$ cat src/rtl/pipe_pkg.sv
// pipe_pkg: per-stage data/control field widths shared by every pipeline register instance
package pipe_pkg;
   localparam int IF_ID_DATA_W  = 64;
   localparam int IF_ID_CTRL_W  = 2;
   localparam int ID_EX_DATA_W  = 139;
   localparam int ID_EX_CTRL_W  = 22;
   localparam int EX_MEM_DATA_W = 106;
   localparam int EX_MEM_CTRL_W = 12;
   localparam int MEM_WB_DATA_W = 71;
   localparam int MEM_WB_CTRL_W = 5;
endpackage

$ cat src/rtl/pipe_skid_buffer_if.sv
// pipe_skid_buffer_if: valid/ready stream carrying a data field and a control field
interface pipe_skid_buffer_if #(
   parameter int DATA_W = pipe_pkg::ID_EX_DATA_W,
   parameter int CTRL_W = pipe_pkg::ID_EX_CTRL_W
);
   logic              valid;
   logic              ready;
   logic [DATA_W-1:0] data;
   logic [CTRL_W-1:0] ctrl;
   modport master (output valid, data, ctrl, input ready);
   modport slave  (input valid, data, ctrl, output ready);
endinterface

$ cat src/rtl/pipe_slot.sv
// pipe_slot: one held beat (valid + data + ctrl) with load, clear and flush
module pipe_slot #(
   parameter int DATA_W = 8,
   parameter int CTRL_W = 4
) (
   input  logic              clk,
   input  logic              reset,
   input  logic              flush,
   input  logic              load,
   input  logic              clear,
   input  logic [DATA_W-1:0] d_data,
   input  logic [CTRL_W-1:0] d_ctrl,
   output logic              valid,
   output logic [DATA_W-1:0] data,
   output logic [CTRL_W-1:0] ctrl
);
   // flush drops the beat and its ctrl but leaves data stale; load wins over clear
   always_ff @(posedge clk)
      if (reset) begin
         valid <= 1'b0;
         data  <= '0;
         ctrl  <= '0;
      end else if (flush) begin
         valid <= 1'b0;
         ctrl  <= '0;
      end else if (load) begin
         valid <= 1'b1;
         data  <= d_data;
         ctrl  <= d_ctrl;
      end else if (clear) begin
         valid <= 1'b0;
         ctrl  <= '0;
      end
endmodule

$ cat src/rtl/pipe_skid_buffer.sv
// pipe_skid_buffer: pipeline stage register with valid/ready handshake, optional skid entry and flush
module pipe_skid_buffer
   import pipe_pkg::*;
#(
   parameter int DATA_W  = ID_EX_DATA_W,
   parameter int CTRL_W  = ID_EX_CTRL_W,
   parameter bit SKID_EN = 1'b1
) (
   input  logic                clk,
   input  logic                reset,
   input  logic                flush,
   pipe_skid_buffer_if.slave   up,
   pipe_skid_buffer_if.master  dn,
   output logic [1:0]          occupancy
);
   logic              accept, consume, m_load, m_valid, s_valid;
   logic [DATA_W-1:0] m_data, s_data, m_d;
   logic [CTRL_W-1:0] m_ctrl, s_ctrl, m_c;
   // head refills from the skid first, otherwise straight from the input beat
   always_comb begin
      accept  = up.valid & up.ready;
      consume = m_valid & dn.ready;
      m_load  = (~m_valid | consume) & (s_valid | accept);
      m_d     = s_valid ? s_data : up.data;
      m_c     = s_valid ? s_ctrl : up.ctrl;
   end
   assign up.ready  = SKID_EN ? ~s_valid : (dn.ready | ~m_valid);
   assign dn.valid  = m_valid;
   assign dn.data   = m_data;
   assign dn.ctrl   = m_valid ? m_ctrl : '0;
   assign occupancy = {1'b0, m_valid} + {1'b0, s_valid};
   pipe_slot #(.DATA_W(DATA_W), .CTRL_W(CTRL_W)) u_m (
      .clk(clk), .reset(reset), .flush(flush), .load(m_load), .clear(consume),
      .d_data(m_d), .d_ctrl(m_c), .valid(m_valid), .data(m_data), .ctrl(m_ctrl)
   );
   generate
      if (SKID_EN) begin : g_skid
         pipe_slot #(.DATA_W(DATA_W), .CTRL_W(CTRL_W)) u_s (
            .clk(clk), .reset(reset), .flush(flush), .load(m_valid & ~consume & accept),
            .clear(consume), .d_data(up.data), .d_ctrl(up.ctrl),
            .valid(s_valid), .data(s_data), .ctrl(s_ctrl)
         );
      end else begin : g_no_skid
         assign s_valid = 1'b0;
         assign s_data  = '0;
         assign s_ctrl  = '0;
      end
   endgenerate
endmodule
$ cat src/flat_wrapper.sv
// flat-port wrapper written by rule: the top's interface ports become plain ports
module pipe_skid_buffer_flat import pipe_pkg::*;
#(
   parameter int DATA_W  = ID_EX_DATA_W,
   parameter int CTRL_W  = ID_EX_CTRL_W,
   parameter bit SKID_EN = 1'b1
)
  (clk, reset, flush, occupancy, up_valid, up_data, up_ctrl, up_ready, dn_valid, dn_data, dn_ctrl, dn_ready);
  pipe_skid_buffer_if #(.DATA_W(DATA_W), .CTRL_W(CTRL_W)) up_i ();
  pipe_skid_buffer_if #(.DATA_W(DATA_W), .CTRL_W(CTRL_W)) dn_i ();
  input  logic clk;
  input  logic reset;
  input  logic flush;
  output logic [1:0] occupancy;
  input wire logic [$bits(up_i.valid)-1:0] up_valid;
  input wire logic [$bits(up_i.data)-1:0] up_data;
  input wire logic [$bits(up_i.ctrl)-1:0] up_ctrl;
  output wire logic [$bits(up_i.ready)-1:0] up_ready;
  output wire logic [$bits(dn_i.valid)-1:0] dn_valid;
  output wire logic [$bits(dn_i.data)-1:0] dn_data;
  output wire logic [$bits(dn_i.ctrl)-1:0] dn_ctrl;
  input wire logic [$bits(dn_i.ready)-1:0] dn_ready;
  assign up_i.valid = up_valid;
  assign up_i.data = up_data;
  assign up_i.ctrl = up_ctrl;
  assign up_ready = up_i.ready;
  assign dn_valid = dn_i.valid;
  assign dn_data = dn_i.data;
  assign dn_ctrl = dn_i.ctrl;
  assign dn_i.ready = dn_ready;
  pipe_skid_buffer #(.DATA_W(DATA_W), .CTRL_W(CTRL_W), .SKID_EN(SKID_EN)) u_core (.clk(clk), .reset(reset), .flush(flush), .up(up_i), .dn(dn_i), .occupancy(occupancy));
endmodule
$ cat config.mk
export PLATFORM = asap7
export DESIGN_NAME = pipe_skid_buffer_flat
export DESIGN_NICKNAME = d
export VERILOG_FILES = /design/src/rtl/pipe_pkg.sv /design/src/rtl/pipe_skid_buffer_if.sv /design/src/rtl/pipe_slot.sv /design/src/rtl/pipe_skid_buffer.sv /design/src/flat_wrapper.sv
export SDC_FILE = /design/constraint.sdc
export NUM_CORES = 1
export LEC_CHECK = 0
export BUFFER_PORTS_ARGS = -buffer_cell BUFx2_ASAP7_75t_R
export CAP_MARGIN = 20
export CORE_UTILIZATION = 45
export CORNER = BC
export CTS_BUF_LIST = BUFx4_ASAP7_75t_R BUFx8_ASAP7_75t_R BUFx16f_ASAP7_75t_R
export DETAILED_ROUTE_END_ITERATION = 10
export GPL_TIMING_DRIVEN = 0
export PLACE_DENSITY = 0.71
export REMOVE_ABC_BUFFERS = 1
export SYNTH_ARGS = -nofsm -noshare
export SYNTH_HDL_FRONTEND = slang
export SYNTH_HIERARCHICAL = 1
export SYNTH_MINIMUM_KEEP_SIZE = 0
export SYNTH_SLANG_ARGS = --single-unit
$ cat constraint.sdc
# times in ps, capacitances in fF
create_clock -name clk -period 196 [get_ports clk]
set_input_delay 0 -clock clk [delete_from_list [all_inputs] [get_ports clk]]
set_output_delay 0 -clock clk [all_outputs]
set_load 2 [all_outputs]
## Yosys cells after proc, flatten, opt, wreduce, memory -nomap -nowiden

Cells that the tools add are included.

| storage, ports and cells | value |
|---|---|
| register bits after elaboration | 324 |
| bits of input ports | 166 |
| output and inout bits | 165 |
| logic and storage cells | 32 |

| cells by class | value |
|---|---|
| $add $sub $neg | 1 |
| muxes and demuxes | 9 |
| bitwise logic cells | 11 |
| reductions and logical operators | 5 |

Operators with widths:

| cell | number |
|---|---|
| 2-to-1 mux 139 bit | 1 |
| 2-to-1 mux 22 bit | 5 |
| AND 1 bit | 5 |
| inverter 1 bit | 4 |
| AND reduction 2 bit | 2 |
| nonzero test 2 bit | 2 |
| 2-to-1 mux 1 bit | 3 |
| adder 1 x 1 -> 2 bit | 1 |
| bitwise OR 1 bit | 2 |
| OR reduction 2 bit | 1 |

## Depth between registers and ports, before layout

Gate-level depths: netlist of the first run.

| depth | value |
|---|---|
| depth in word-level cells | 5 |
| depth in mapped cells | 12 |
| mapped depth without buffers | 6 |

## By module

The synthesis of the first run kept the hierarchy.

By module, submodules not included:

| module | times used | cells an instance | area an instance (µm²) | sequential area each (µm²) |
|---|---|---|---|---|
| pipe_slot | 2 | 745 | 96.228 | 47.239 |
| pipe_skid_buffer | 1 | 391 | 35.706 | 0.000 |

## Worst setup path after synthesis of the first run

Ideal clock, no wire load.

| timing path | value |
|---|---|
| path kind | flip-flop to flip-flop |
| start point | reg u_core.g_skid.u_s.valid |
| end point | reg u_core.u_m.data[100] |
| library setup time | 10.1 ps |
| arrival | 212.2 ps |
| required time | 185.9 ps |
| path slack | -26.3 ps |
| stages on the path, launching flop included | 13 |
| path buffers | 6 |
| clock period less this slack | 222.3 ps |
| cell sequence | DFFHQNx1 INVx1 BUFx6f INVx4 BUFx12f BUFx12f AOI22x1 BUFx6f INVx4 BUFx12f BUFx6f OR3x1 OA211x2 |

| between the ends | value |
|---|---|
| longest elaborated chain between the ends | 5 |
| elaborated cells on any way between the ends | 6 |
| classes of those cells | mux: 1; bitwise: 4; reduce/logical: 1 |

RTL lines:

| item | line | source |
|---|---|---|
| start: declaration | pipe_slot.sv:13 | `output logic valid,` |
| start signal: assignment | pipe_slot.sv:20 | `valid <= 1'b0;` |
| start signal: assignment | pipe_slot.sv:24 | `valid <= 1'b0;` |
| start signal: assignment | pipe_slot.sv:27 | `valid <= 1'b1;` |
| inverter 1 bit | pipe_skid_buffer.sv:27 | `assign up.ready = SKID_EN ? ~s_valid : (dn.ready \| ~m_valid);` |
| net up_ready | flat_wrapper.sv:18 | `output wire logic [$bits(up_i.ready)-1:0] up_ready;` |
| AND 1 bit | pipe_skid_buffer.sv:21 | `accept = up.valid & up.ready;` |
| bitwise OR 1 bit | pipe_skid_buffer.sv:23 | `m_load = (~m_valid \| consume) & (s_valid \| accept);` |
| AND 1 bit | pipe_skid_buffer.sv:23 |  |
| net u_core.m_load | pipe_skid_buffer.sv:16 | `logic accept, consume, m_load, m_valid, s_valid;` |
| AND reduction 2 bit (no source line) | n/a |  |
| end signal: assignment | pipe_slot.sv:28 | `data <= d_data;` |
| end: declaration | pipe_slot.sv:14 | `output logic [DATA_W-1:0] data,` |

The timed path passes the listed nets, and every way through them passes these cells.
A chain may end at the register's enable or synchronous reset.

## Worst setup path after layout of the first run

| timing path | value |
|---|---|
| start point | reg u_core.g_skid.u_s.valid |
| end point | reg u_core.u_m.data[21] |

| between the ends | value |
|---|---|
| longest elaborated chain between the ends | 5 |
| elaborated cells on any way between the ends | 6 |
| classes of those cells | mux: 1; bitwise: 4; reduce/logical: 1 |

RTL lines:

| item | line |
|---|---|
| inverter 1 bit | pipe_skid_buffer.sv:27 |
| AND 1 bit | pipe_skid_buffer.sv:21 |
| bitwise OR 1 bit * | pipe_skid_buffer.sv:23 |
| AND 1 bit * | pipe_skid_buffer.sv:23 |
| net u_core.m_load | pipe_skid_buffer.sv:16 |
| AND reduction 2 bit (no source line) * | n/a |

The timed path passes the listed nets; every way through them passes the cells marked *.

==> results of run 1 <==
[flip-flops by register name, indices dropped and copies added (netlist names)]
signal,cells
u_core/u_m/ctrl,22
u_core/g_skid.u_s/data,139
u_core/u_m/data,139
u_core/g_skid.u_s/valid,1
u_core/g_skid.u_s/ctrl,22
u_core/u_m/valid,1
[cell usage after synthesis (all sizes together)]
| cell type | count |
|---|---|
| AND2 | 185 |
| AND4 | 1 |
| AO21 | 161 |
| AOI21 | 44 |
| AOI22 | 1 |
| BUF | 181 |
| DFFHQN | 324 |
| INV | 331 |
| NAND2 | 44 |
| NOR2 | 4 |
| OA21 | 2 |
| OA211 | 278 |
| OR2 | 2 |
| OR3 | 322 |
| XOR2 | 1 |
[layout make-up]
class | instances | area [sq um] | area share
Timing Repair Buffer | 1010 | 90.6 | 0.284
Tap cell | 166 | 4.84 | 0.0152
Inverter | 331 | 15.8 | 0.0494
Clock buffer | 23 | 6.79 | 0.0213
Clock inverter | 9 | 0.831 | 0.00260
Multi-Input combinational cell | 1047 | 102 | 0.318
Timing Repair inverter | 32 | 4.16 | 0.0130
Sequential cell | 324 | 94.5 | 0.296
[worst reg2reg max path: stages, from the launching register on]
cell,delay (ps)
DFFHQNx2_ASAP7_75t_R,49
INVx5_ASAP7_75t_R,10
BUFx16f_ASAP7_75t_R,17
INVx11_ASAP7_75t_R,8
BUFx16f_ASAP7_75t_R,14
AOI22x1_ASAP7_75t_R,19
BUFx12_ASAP7_75t_R,25
BUFx3_ASAP7_75t_R,15
BUFx12f_ASAP7_75t_R,13
BUFx12f_ASAP7_75t_R,12
BUFx12f_ASAP7_75t_R,25
INVx8_ASAP7_75t_R,8
OR3x1_ASAP7_75t_R,22
OA211x2_ASAP7_75t_R,28
[power groups by stage]
stage               Sequential, mW  Clock, mW  Combinational, mW
floorplan                     2.73          0              0.460
global placement              2.74          0              0.786
detailed placement            2.74          0              0.766
CTS                           2.66       1.93               1.12
global route                  2.65       2.00               1.24
finish                        2.65       1.94               1.21
[per-stage QoR]
| step | area, sq um | utilization |
|---|---|---|
| floorplan | 210 | - |
| finish | 319 | 0.634 |
| global placement | 239 | 0.475 |
| CTS | 309 | 0.613 |
| detailed placement | 246 | 0.489 |
| global route | 319 | 0.634 |
[worst max path at each step]
stage,startpoint,to,slack (ps),cells past startpoint
2_1_floorplan,u_core/g_skid.u_s/valid,u_core/u_m/data[0],-784,6
3_3_place_gp,u_core/g_skid.u_s/valid,u_core/u_m/data[130],-1298,6
3_5_place_dp,u_core/g_skid.u_s/valid,u_core/g_skid.u_s/data[62],-412,12
4_1_cts,u_core/g_skid.u_s/valid,u_core/g_skid.u_s/data[96],-68,13
5_1_grt,u_core/g_skid.u_s/valid,u_core/u_m/data[21],-78,13
6_report,u_core/g_skid.u_s/valid,u_core/u_m/data[21],-70,13
[what timing repair did]
item | CTS | global route
hold endpoints to repair | 324 | 129
cloned | 67 | 12
gates resized for setup | 206 | 64
endpoints found under the setup margin | 350 | 348
hold buffers | 474 | 76
pin swaps | 27 | 34
setup buffers | 47 | 22
[cells in the final DEF (no fill, tap or decap), types with 25 or more instances in the layout]
cell / instances
AO21x1_ASAP7_75t_R: 151
NAND2x1_ASAP7_75t_R: 44
DFFHQNx1_ASAP7_75t_R: 323
BUFx6f_ASAP7_75t_R: 34
BUFx12f_ASAP7_75t_R: 42
BUFx16f_ASAP7_75t_R: 39
OA211x2_ASAP7_75t_R: 278
AOI21x1_ASAP7_75t_R: 44
BUFx2_ASAP7_75t_R: 876
OR3x1_ASAP7_75t_R: 322
AND2x2_ASAP7_75t_R: 185
BUFx3_ASAP7_75t_R: 25
INVx1_ASAP7_75t_R: 324
[routing by layer]
layer | global-route usage | up-vias | wire length (um)
M1 | - | 7998 | -
M6 | 0 | 0 | 0
M2 | 0.315 | 11524 | 2600
M3 | 0.281 | 1977 | 3680
M7 | 0 | - | 0
M4 | 0.0402 | 277 | 981
M5 | 0.0365 | 0 | 287
[logic make-up after synthesis]
kind of cell,Yosys count,synth area share
xor+xnor,1,0.000703
flops,324,0.414
simple gates,558,0.215
compound gates,486,0.229
buf+inv,512,0.142
==> out/summary.md, run 1 <==
- **worst hold-check slack** 2.71 ps
- **half-perimeter wire length after detailed placement** 3.35 mm
- **wire length per cell after detailed routing** 2.57 um
- **CTS HTree Levels** 1
- **Tot GR Track Use** 0.138
- **clock network power share** 0.335
- **Root Buffer** BUFx8_ASAP7_75t_R
- **mean cell area of the mapped netlist** 0.121 sq um
- **power density over the cells** 18200 nW/um^2
- **cell types occupying the most area after synthesis** DFFHQNx1_ASAP7_75t_R, OA211x2_ASAP7_75t_R, OR3x1_ASAP7_75t_R
- **switching pwr** 1.53 mW
- **sequential share of the synthesized area** 0.414
- **final std cells w/o fill** 2942
- **Max Clock Skew** 7.30 ps
- **Final TNS setup** -18801 ps
- **setup ws final** -69.5 ps
- **Net count, final** 2930
- **unrepaired setup endpoints after global routing** true
- **internal power summed over all cells** 4.27 mW
- **Slew HR** 0.271
- **overall die width** 24.5 um
- **Ant. Diodes** 0
- **TritonCTS clock tree** done
- **area leader, netlist** DFFHQNx1_ASAP7_75t_R
- **depth of the most critical reg-to-reg path** 13
- **final worst path period need** 266 ps
- **outcome** finished, violations left
- **total number of clock tree sinks** 324
- **clock edge transition at the registers on the reported setup and hold paths** 16 ps
- **placed cell count** 2218
- **total detailed-routing wirelength** 7.55 mm
- **dominant delay contributor by cell family on the critical path** buffers and inverters
- **cell breakdown of the critical path** INVx5 > BUFx16f > INVx11 > BUFx16f > AOI22x1 > BUFx12 > BUFx3 > BUFx12f > BUFx12f > BUFx12f > INVx8 > OR3x1 > OA211x2
- **slew at the pin closest to its max-slew limit** 233 ps
- **violated checks** setup timing
- **Inserted Clock Buffers** 18
- **area fraction of the dominant cell type after synthesis** 0.414
- **top-level port count** 331
- **Hold Path Class** in -> reg
- **global-route congestion overflow total** 0
- **combinational group share of total power** 0.208
- **Highest Clock Rate** 3.77 GHz
- **Worst-Skew Late Latency** 68 ps
- **starting density of the core** 0.453
- **DR pass1 iterations** 6
- **count of buffers inserted at the top-level ports** 330
- **number of DRC violations after detailed routing** 0
- **sequential cell fraction of total power** 0.457
- **FF-to-FF End** u_core/u_m/data[21]
- **reg2reg setup slack** -70 ps
- **number of vias in the routed layout** 21776
- **cell with the biggest individual delay on the critical path** DFFHQNx2_ASAP7_75t_R
- **post-synthesis cell count** 1881
- **dpl ws** -412 ps
- **row count** 83
- **max-cap viol count** 0
- **placeable core region** 503 sq um
- **number of DRC markers in iteration 0** 611
- **count of filler cells inserted in the layout** 2141
- **leakage power of the design** 223 nW
- **crit start category** flop
- **switching power share of the total** 0.264
- **Max Buffers Root-to-Sink** 3
- **final setup violating endpoints** 326
- **top fanout value on the critical path** 8
- **final total power** 5.80 mW
- **P&R area growth vs syn** 39.8%
- **worst hold path cell count** 6
- **Chip Height** 24.5 um
- **cell occurring most often along the worst timing path** BUFx12f_ASAP7_75t_R
- **worst endpoint data arrival time** 332 ps
- **combined area of all synthesized cells** 228 sq um
- **WS Path Type** reg -> reg
- **CP max stage delay** 49 ps
- **number of vias per cell** 7.40
- **flops & latches, synth** 324
- **crit path buf inv count** 10
- **post-route ant nets** 0
- **total number of yosys warnings** 35
- **placer's final routability congestion estimate** 0.554
- **reg2reg start** u_core/g_skid.u_s/valid
- **Die Outline Area** 601 sq um
- **worst path required time** 263 ps
- **final hold vios** 0
- **share of layout cells above drive strength 1** 0.564
- **number of pins exceeding their max-slew limit in the final report** 0
- **Worst Hold Path EP** u_core/g_skid.u_s/data[101]
- **vias in the first global route** 19505
- **Yosys cell types** 21
- **Peak VDD IR** 11.1 mV
- **largest net degree at the start of global routing** 93
- **origin of the worst min-delay path** up_data[101]
- **part of the cycle the worst path needs** 1.35
- **first-pass GRT wire length** 10.7 mm
- **Crit. End Element** flop
No activity file was read; power rests on OpenSTA's default activity.
==> inputs of run 2 (changes only) <==
--- a/config.mk
+++ b/config.mk
@@ -5,6 +5,7 @@
 export SDC_FILE = /design/constraint.sdc
 export NUM_CORES = 1
 export LEC_CHECK = 0
+export ABC_AREA = 1
 export BUFFER_PORTS_ARGS = -buffer_cell BUFx2_ASAP7_75t_R
 export CAP_MARGIN = 20
 export CORE_UTILIZATION = 45
@@ -12,8 +13,9 @@
 export CTS_BUF_LIST = BUFx4_ASAP7_75t_R BUFx8_ASAP7_75t_R BUFx16f_ASAP7_75t_R
 export DETAILED_ROUTE_END_ITERATION = 10
 export GPL_TIMING_DRIVEN = 0
-export PLACE_DENSITY = 0.71
+export PLACE_DENSITY = 0.69
 export REMOVE_ABC_BUFFERS = 1
+export SETUP_SLACK_MARGIN = 30.0
 export SYNTH_ARGS = -nofsm -noshare
 export SYNTH_HDL_FRONTEND = slang
 export SYNTH_HIERARCHICAL = 1
==> run 2 against run 1 <==
Compared with the run above: the flow finishes with violations (hold timing, setup timing); wire length grew 18%; sequential power shrank 2%; global-route usage shrank 1.7 points; via count grew 18%; synthesized area grew 31%; synthesized cell count grew 25%; combinational power grew 30%; critical path depth shrank 5; clock power is essentially flat; setup slack lost 21 ps; cell area grew 29%; critical path type is now in -> reg.
==> out/summary.md, run 2 <==
- **outcome** finished, violations left
- **violated checks** hold timing, setup timing
- **async set or reset register ratio after synthesis** 0
- **Slew HR** 0.0820
- **final setup violating endpoints** 326
- **overall die width** 27.8 um
- **Ant. Diodes** 0
- **half-perimeter wire length after detailed placement** 4.24 mm
- **row count** 95
- **cell types occupying the most area after synthesis** DFFHQNx1_ASAP7_75t_R, OAI21x1_ASAP7_75t_R, NAND3x1_ASAP7_75t_R
- **starting density of the core** 0.453
- **Crit. End Element** flop
- **most common cell after layout, fill and taps aside** BUFx2_ASAP7_75t_R
- **combined area of all synthesized cells** 298 sq um
- **area fraction of the dominant cell type after synthesis** 0.317
- **Worst-Skew Late Latency** 69 ps
- **clock edge transition at the registers on the reported setup and hold paths** 17 ps
- **top library cells by usage in the layout, fill and taps aside** BUFx2_ASAP7_75t_R, INVx1_ASAP7_75t_R, OAI21x1_ASAP7_75t_R
- **number of DRC violations after detailed routing** 0
- **CTS HTree Levels** 1
- **WS Path Type** in -> reg
- **worst hold-check slack** -0.395 ps
- **P&R area growth vs syn** 38.4%
- **Inserted Clock Buffers** 19
- **wire length per cell after detailed routing** 2.41 um
- **Die Outline Area** 770 sq um
- **Tot GR Track Use** 0.121
- **setup ws final** -90.8 ps
- **count of buffers inserted at the top-level ports** 330
- **Hold Path Class** in -> reg
- **final hold vios** 1
- **area leader, netlist** DFFHQNx1_ASAP7_75t_R
- **Peak VDD IR** 8.21 mV
- **vias in the first global route** 22916
- **number of vias in the routed layout** 25647
- **DR pass1 iterations** 4
- **number of DRC markers in iteration 0** 362
- **sequential share of the synthesized area** 0.317
- **Root Buffer** BUFx8_ASAP7_75t_R
- **placeable core region** 659 sq um
- **leakage power of the design** 268 nW
- **global-route congestion overflow total** 0
- **Finished Core Util** 0.626
- **dominant register cell in the synthesized netlist** DFFHQNx1_ASAP7_75t_R
- **Yosys cell types** 17
- **Highest Clock Rate** 3.49 GHz
- **post-synthesis cell count** 2355
- **number of pins exceeding their max-slew limit in the final report** 0
- **total number of clock tree sinks** 324
- **Max Buffers Root-to-Sink** 3
- **post-route ant nets** 0
- **largest net degree at the start of global routing** 81
- **crit start category** primary input
- **total detailed-routing wirelength** 8.93 mm
- **mean cell area of the mapped netlist** 0.127 sq um
- **worst path required time** 248 ps
- **leading post-synthesis cells by instance count** INVx1_ASAP7_75t_R, OAI21x1_ASAP7_75t_R, DFFHQNx1_ASAP7_75t_R, AOI21x1_ASAP7_75t_R, NAND3x1_ASAP7_75t_R
- **total number of yosys warnings** 35
- **top fanout value on the critical path** 72
- **Net count, final** 3626
- **largest registers** u_core/g_skid.u_s/data x139, u_core/u_m/data x139
- **number of vias per cell** 6.91
- **slew at the pin closest to its max-slew limit** 294 ps
- **top-level port count** 331
- **final worst path period need** 287 ps
- **flops & latches, synth** 324
- **power density over the cells** 14900 nW/um^2
- **part of the cycle the worst path needs** 1.46
- **Chip Height** 27.8 um
- **Max Clock Skew** 6.79 ps
- **max-cap viol count** 0
- **Final TNS setup** -16470 ps
- **most common cell in the netlist** INVx1_ASAP7_75t_R
- **TritonCTS clock tree** done
- **unrepaired setup endpoints after global routing** true
- **worst endpoint data arrival time** 339 ps
- **placer's final routability congestion estimate** 0.537
- **share of layout cells above drive strength 1** 0.405
- **first-pass GRT wire length** 12.1 mm
run 2: worst max-delay path, stage by stage:
cell	delay, ps
BUFx8_ASAP7_75t_R	14
BUFx2_ASAP7_75t_R	13
BUFx2_ASAP7_75t_R	19
BUFx10_ASAP7_75t_R	33
BUFx24_ASAP7_75t_R	38
NOR2x1_ASAP7_75t_R	47
INVx3_ASAP7_75t_R	46
AOI21x1_ASAP7_75t_R	19
run 2: logic make-up after synthesis:
group | share of synthesized area
simple gates | 0.233
flops | 0.317
xor+xnor | 0.000537
buf+inv | 0.151
compound gates | 0.298
run 2: final timing paths:
kind	depth (start not counted)	slack, ps	endpoint	start
min reg2reg	3	43	u_core/u_m/data[111]	u_core/u_m/data[111]
min	7	-0.4	u_core/g_skid.u_s/data[103]	up_data[103]
max	8	-91	u_core/g_skid.u_s/ctrl[10]	reset
max reg2reg	12	-52	u_core/g_skid.u_s/data[2]	u_core/g_skid.u_s/valid
run 2: routing by layer:
metal | vias to the layer above | track usage | wire length, um
M1 | 9602 | - | -
M3 | 1695 | 0.265 | 4680
M7 | - | 0 | 0
M5 | 2 | 0.0226 | 300
M2 | 14061 | 0.271 | 3120
M6 | 0 | 0 | 0
M4 | 287 | 0.0262 | 830
run 2: cell type report:
class	count	area [sq um]
clock buffers	25	6.78
clock inverters	7	0.831
fillers	2627	246
inverters	496	23.4
multi-input cells	1328	163
flip-flops and latches	324	94.5
well taps	238	6.94
repair buffers	1281	116
repair inverters	10	1.33
run 2: per-stage QoR:
stage / instance area (sq um) / power (mW) / hold slack, ps / cells / worst slack (ps)
2_1_floorplan: 275 / 3.40 / -5.27 / 2147 / -2411
3_3_place_gp: 306 / 3.95 / 17.4 / 2715 / -3171
3_5_place_dp: 319 / 3.70 / 17.6 / 2753 / -236
4_1_cts: 385 / 5.96 / -39.3 / 3443 / -38.5
5_1_grt: 413 / 6.26 / -2.84 / 3709 / -58.4
6_report: 413 / 6.15 / -0.395 / 3709 / -90.8
run 2: where the power goes:
| group | internal, mW | total, mW | switching [mW] |
|---|---|---|---|
| combinational | 0.718 | 1.57 | 0.855 |
| sequential | 2.58 | 2.60 | 0.0212 |
| clock | 0.990 | 1.97 | 0.980 |
run 2: what timing repair did:
action | CTS | global route
pin swaps | 32 | 48
endpoints found under the setup margin | 350 | 350
setup buffers | 32 | 17
hold endpoints to repair | 324 | 236
hold buffers | 575 | 223
cloned | 51 | 26
==> inputs of run 3 (changes only) <==
--- a/config.mk
+++ b/config.mk
@@ -12,7 +12,6 @@
 export CORNER = BC
 export CTS_BUF_LIST = BUFx4_ASAP7_75t_R BUFx8_ASAP7_75t_R BUFx16f_ASAP7_75t_R
 export DETAILED_ROUTE_END_ITERATION = 10
-export GPL_TIMING_DRIVEN = 0
 export PLACE_DENSITY = 0.69
 export REMOVE_ABC_BUFFERS = 1
 export SETUP_SLACK_MARGIN = 30.0
==> run 3 against run 2 <==
Compared with the run above: the flow finishes with violations (setup timing); sequential share of layout area rose by 0.21 points; clock power about the same; combinational power decreased by 4%; count of clock-buffer cells in the layout is 2 lower; global-route usage decreased by 1.2 points; cell count rose by 0.54%; first-iteration DRC count increased by 11%; setup slack better by 89 ps.
==> out/summary.md, run 3 (same netlist as run 2, synthesis figures left out) <==
- **Crit. End Element** flop
- **Root Buffer** BUFx8_ASAP7_75t_R
- **Inserted Clock Buffers** 19
- **M3 track demand over resource** 0.237
- **half-perimeter wire length after detailed placement** 4.63 mm
- **Worst-Skew Late Latency** 69 ps
- **WS Path Type** reg -> reg
- **power density over the cells** 14900 nW/um^2
- **Hold Path Class** in -> reg
- **slew at the pin closest to its max-slew limit** 162 ps
- **depth of the most critical reg-to-reg path** 8
- **number of pins exceeding their max-slew limit in the final report** 0
- **worst endpoint data arrival time** 261 ps
- **M2 GRT Util** 0.250
- **top-level port count** 331
- **leakage power of the design** 266 nW
- **placed instance area** 322 sq um
- **largest registers** u_core/g_skid.u_s/data x139, u_core/u_m/data x139
- **placer's final routability congestion estimate** 0.553
- **unrepaired setup endpoints after global routing** true
- **reg2reg setup slack** -1 ps
- **outcome** finished, violations left
- **post-route ant nets** 0
- **number of DRC violations after detailed routing** 0
- **share of layout cells above drive strength 1** 0.410
- **number of vias per cell** 6.65
- **placeable core region** 659 sq um
- **Chip Height** 27.8 um
- **Die Outline Area** 770 sq um
- **final hold vios** 0
- **part of the cycle the worst path needs** 1.01
- **vias in the first global route** 22680
- **Highest Clock Rate** 5.07 GHz
- **first-pass GRT wire length** 11.2 mm
- **max-cap viol count** 0
- **clock edge transition at the registers on the reported setup and hold paths** 14 ps
- **origin of the worst setup path** u_core/g_skid.u_s/valid
- **wire length per cell after detailed routing** 2.13 um
- **count of buffers inserted at the top-level ports** 330
- **Max Buffers Root-to-Sink** 3
- **placed cell count** 2840
- **worst path required time** 259 ps
- **violated checks** setup timing
- **top library cells by usage in the layout, fill and taps aside** BUFx2_ASAP7_75t_R, INVx1_ASAP7_75t_R, OAI21x1_ASAP7_75t_R
- **starting density of the core** 0.453
- **Net count, final** 3646
- **area of all placed cells without fillers** 409 sq um
- **FF-to-FF End** u_core/u_m/data[113]
- **most common cell after layout, fill and taps aside** BUFx2_ASAP7_75t_R
- **M4 global-route usage** 0.0218
- **Finished Core Util** 0.620
- **worst hold path cell count** 7
- **crit start category** flop
- **final std cells w/o fill** 3729
- **most congested layer reported by global routing** M2
- **DR pass1 iterations** 4
- **Max Clock Skew** 6.53 ps
- **reg2reg start** u_core/g_skid.u_s/valid
- **P&R area growth vs syn** 37.1%
- **Final TNS setup** -1.37 ps
- **overall die width** 27.8 um
- **Slew HR** 0.494
- **Worst Hold Path EP** u_core/g_skid.u_s/data[131]
- **setup ws final** -1.37 ps
- **final worst path period need** 197 ps
- **top fanout value on the critical path** 26
- **Tot GR Track Use** 0.109
- **worst hold-check slack** 1.61 ps
- **total detailed-routing wirelength** 7.93 mm
- **final setup violating endpoints** 1
- **origin of the worst min-delay path** up_data[131]
- **global-route congestion overflow total** 0
- **CTS HTree Levels** 1
- **number of DRC markers in iteration 0** 401
- **row count** 95
- **number of vias in the routed layout** 24811
- **Peak VDD IR** 7.51 mV
- **total number of clock tree sinks** 324
- **largest net degree at the start of global routing** 57
- **Ant. Diodes** 0
- **TritonCTS clock tree** done
[run 3: changes by cell type in the layout (fill, tap and decap cells not counted), moves of 7 or more]
cell                 change
AND2x2_ASAP7_75t_R      -10
BUFx3_ASAP7_75t_R       +26
BUFx16f_ASAP7_75t_R     -34
BUFx2_ASAP7_75t_R       -19
BUFx4f_ASAP7_75t_R      +11
BUFx12f_ASAP7_75t_R     +12
BUFx6f_ASAP7_75t_R      +54
BUFx8_ASAP7_75t_R        -9
AND2x4_ASAP7_75t_R      +10
BUFx10_ASAP7_75t_R       -7
[run 3: worst max path at each step]
stage	slack, ps	endpoint	cells past startpoint
floorplan	-2411	u_core/u_m/data[0]	6
global placement	4	u_core/g_skid.u_s/data[27]	8
detailed placement	5	u_core/g_skid.u_s/data[40]	8
CTS	5	occupancy[0]	4
global route	-4	u_core/u_m/data[39]	7
finish	-1	u_core/u_m/data[113]	8
[run 3: layout make-up]
type                    count  area [sq um]
clock inverters             9         0.758
multi-input cells        1327           164
inverters                 496          22.1
repair inverters            3         0.379
clock buffers              23          6.79
flip-flops and latches    324          94.5
well taps                 238          6.94
fillers                  2634           250
repair buffers           1309           113
[run 3: timing repair]
action	in CTS	in global routing
pin swaps	13	48
endpoints found under the hold margin	324	201
gates cloned	10	18
resized for setup	89	178
setup endpoints to repair	346	347
setup buffers	14	13
hold buffers	582	220
[run 3: per-stage QoR]
stage	setup WS (ps)	total power [mW]
2_1_floorplan	-2411	3.40
3_3_place_gp	3.87	3.70
3_5_place_dp	5.10	3.71
4_1_cts	5.29	5.90
5_1_grt	-3.95	6.20
6_report	-1.37	6.08
[run 3: layer usage]
layer | vias to the layer above | wire length (um)
M5 | 0 | 248
M7 | - | 0
M1 | 9640 | -
M2 | 13440 | 2830
M3 | 1480 | 4150
M6 | 0 | 0
M4 | 251 | 698
[run 3: power by group]
| group | internal [mW] | switching (mW) |
|---|---|---|
| sequential | 2.58 | 0.0213 |
| clock | 1.00 | 0.967 |
| combinational | 0.681 | 0.826 |
[run 3: critical path, stage by stage, from the launching register on]
cell                  delay (ps)
DFFHQNx1_ASAP7_75t_R          45
INVx3_ASAP7_75t_R             15
BUFx12f_ASAP7_75t_R           17
BUFx6f_ASAP7_75t_R            16
BUFx12f_ASAP7_75t_R           21
NAND2x1_ASAP7_75t_R           22
OAI21x1_ASAP7_75t_R           12
NAND3x1_ASAP7_75t_R           16
AOI21x1_ASAP7_75t_R            8
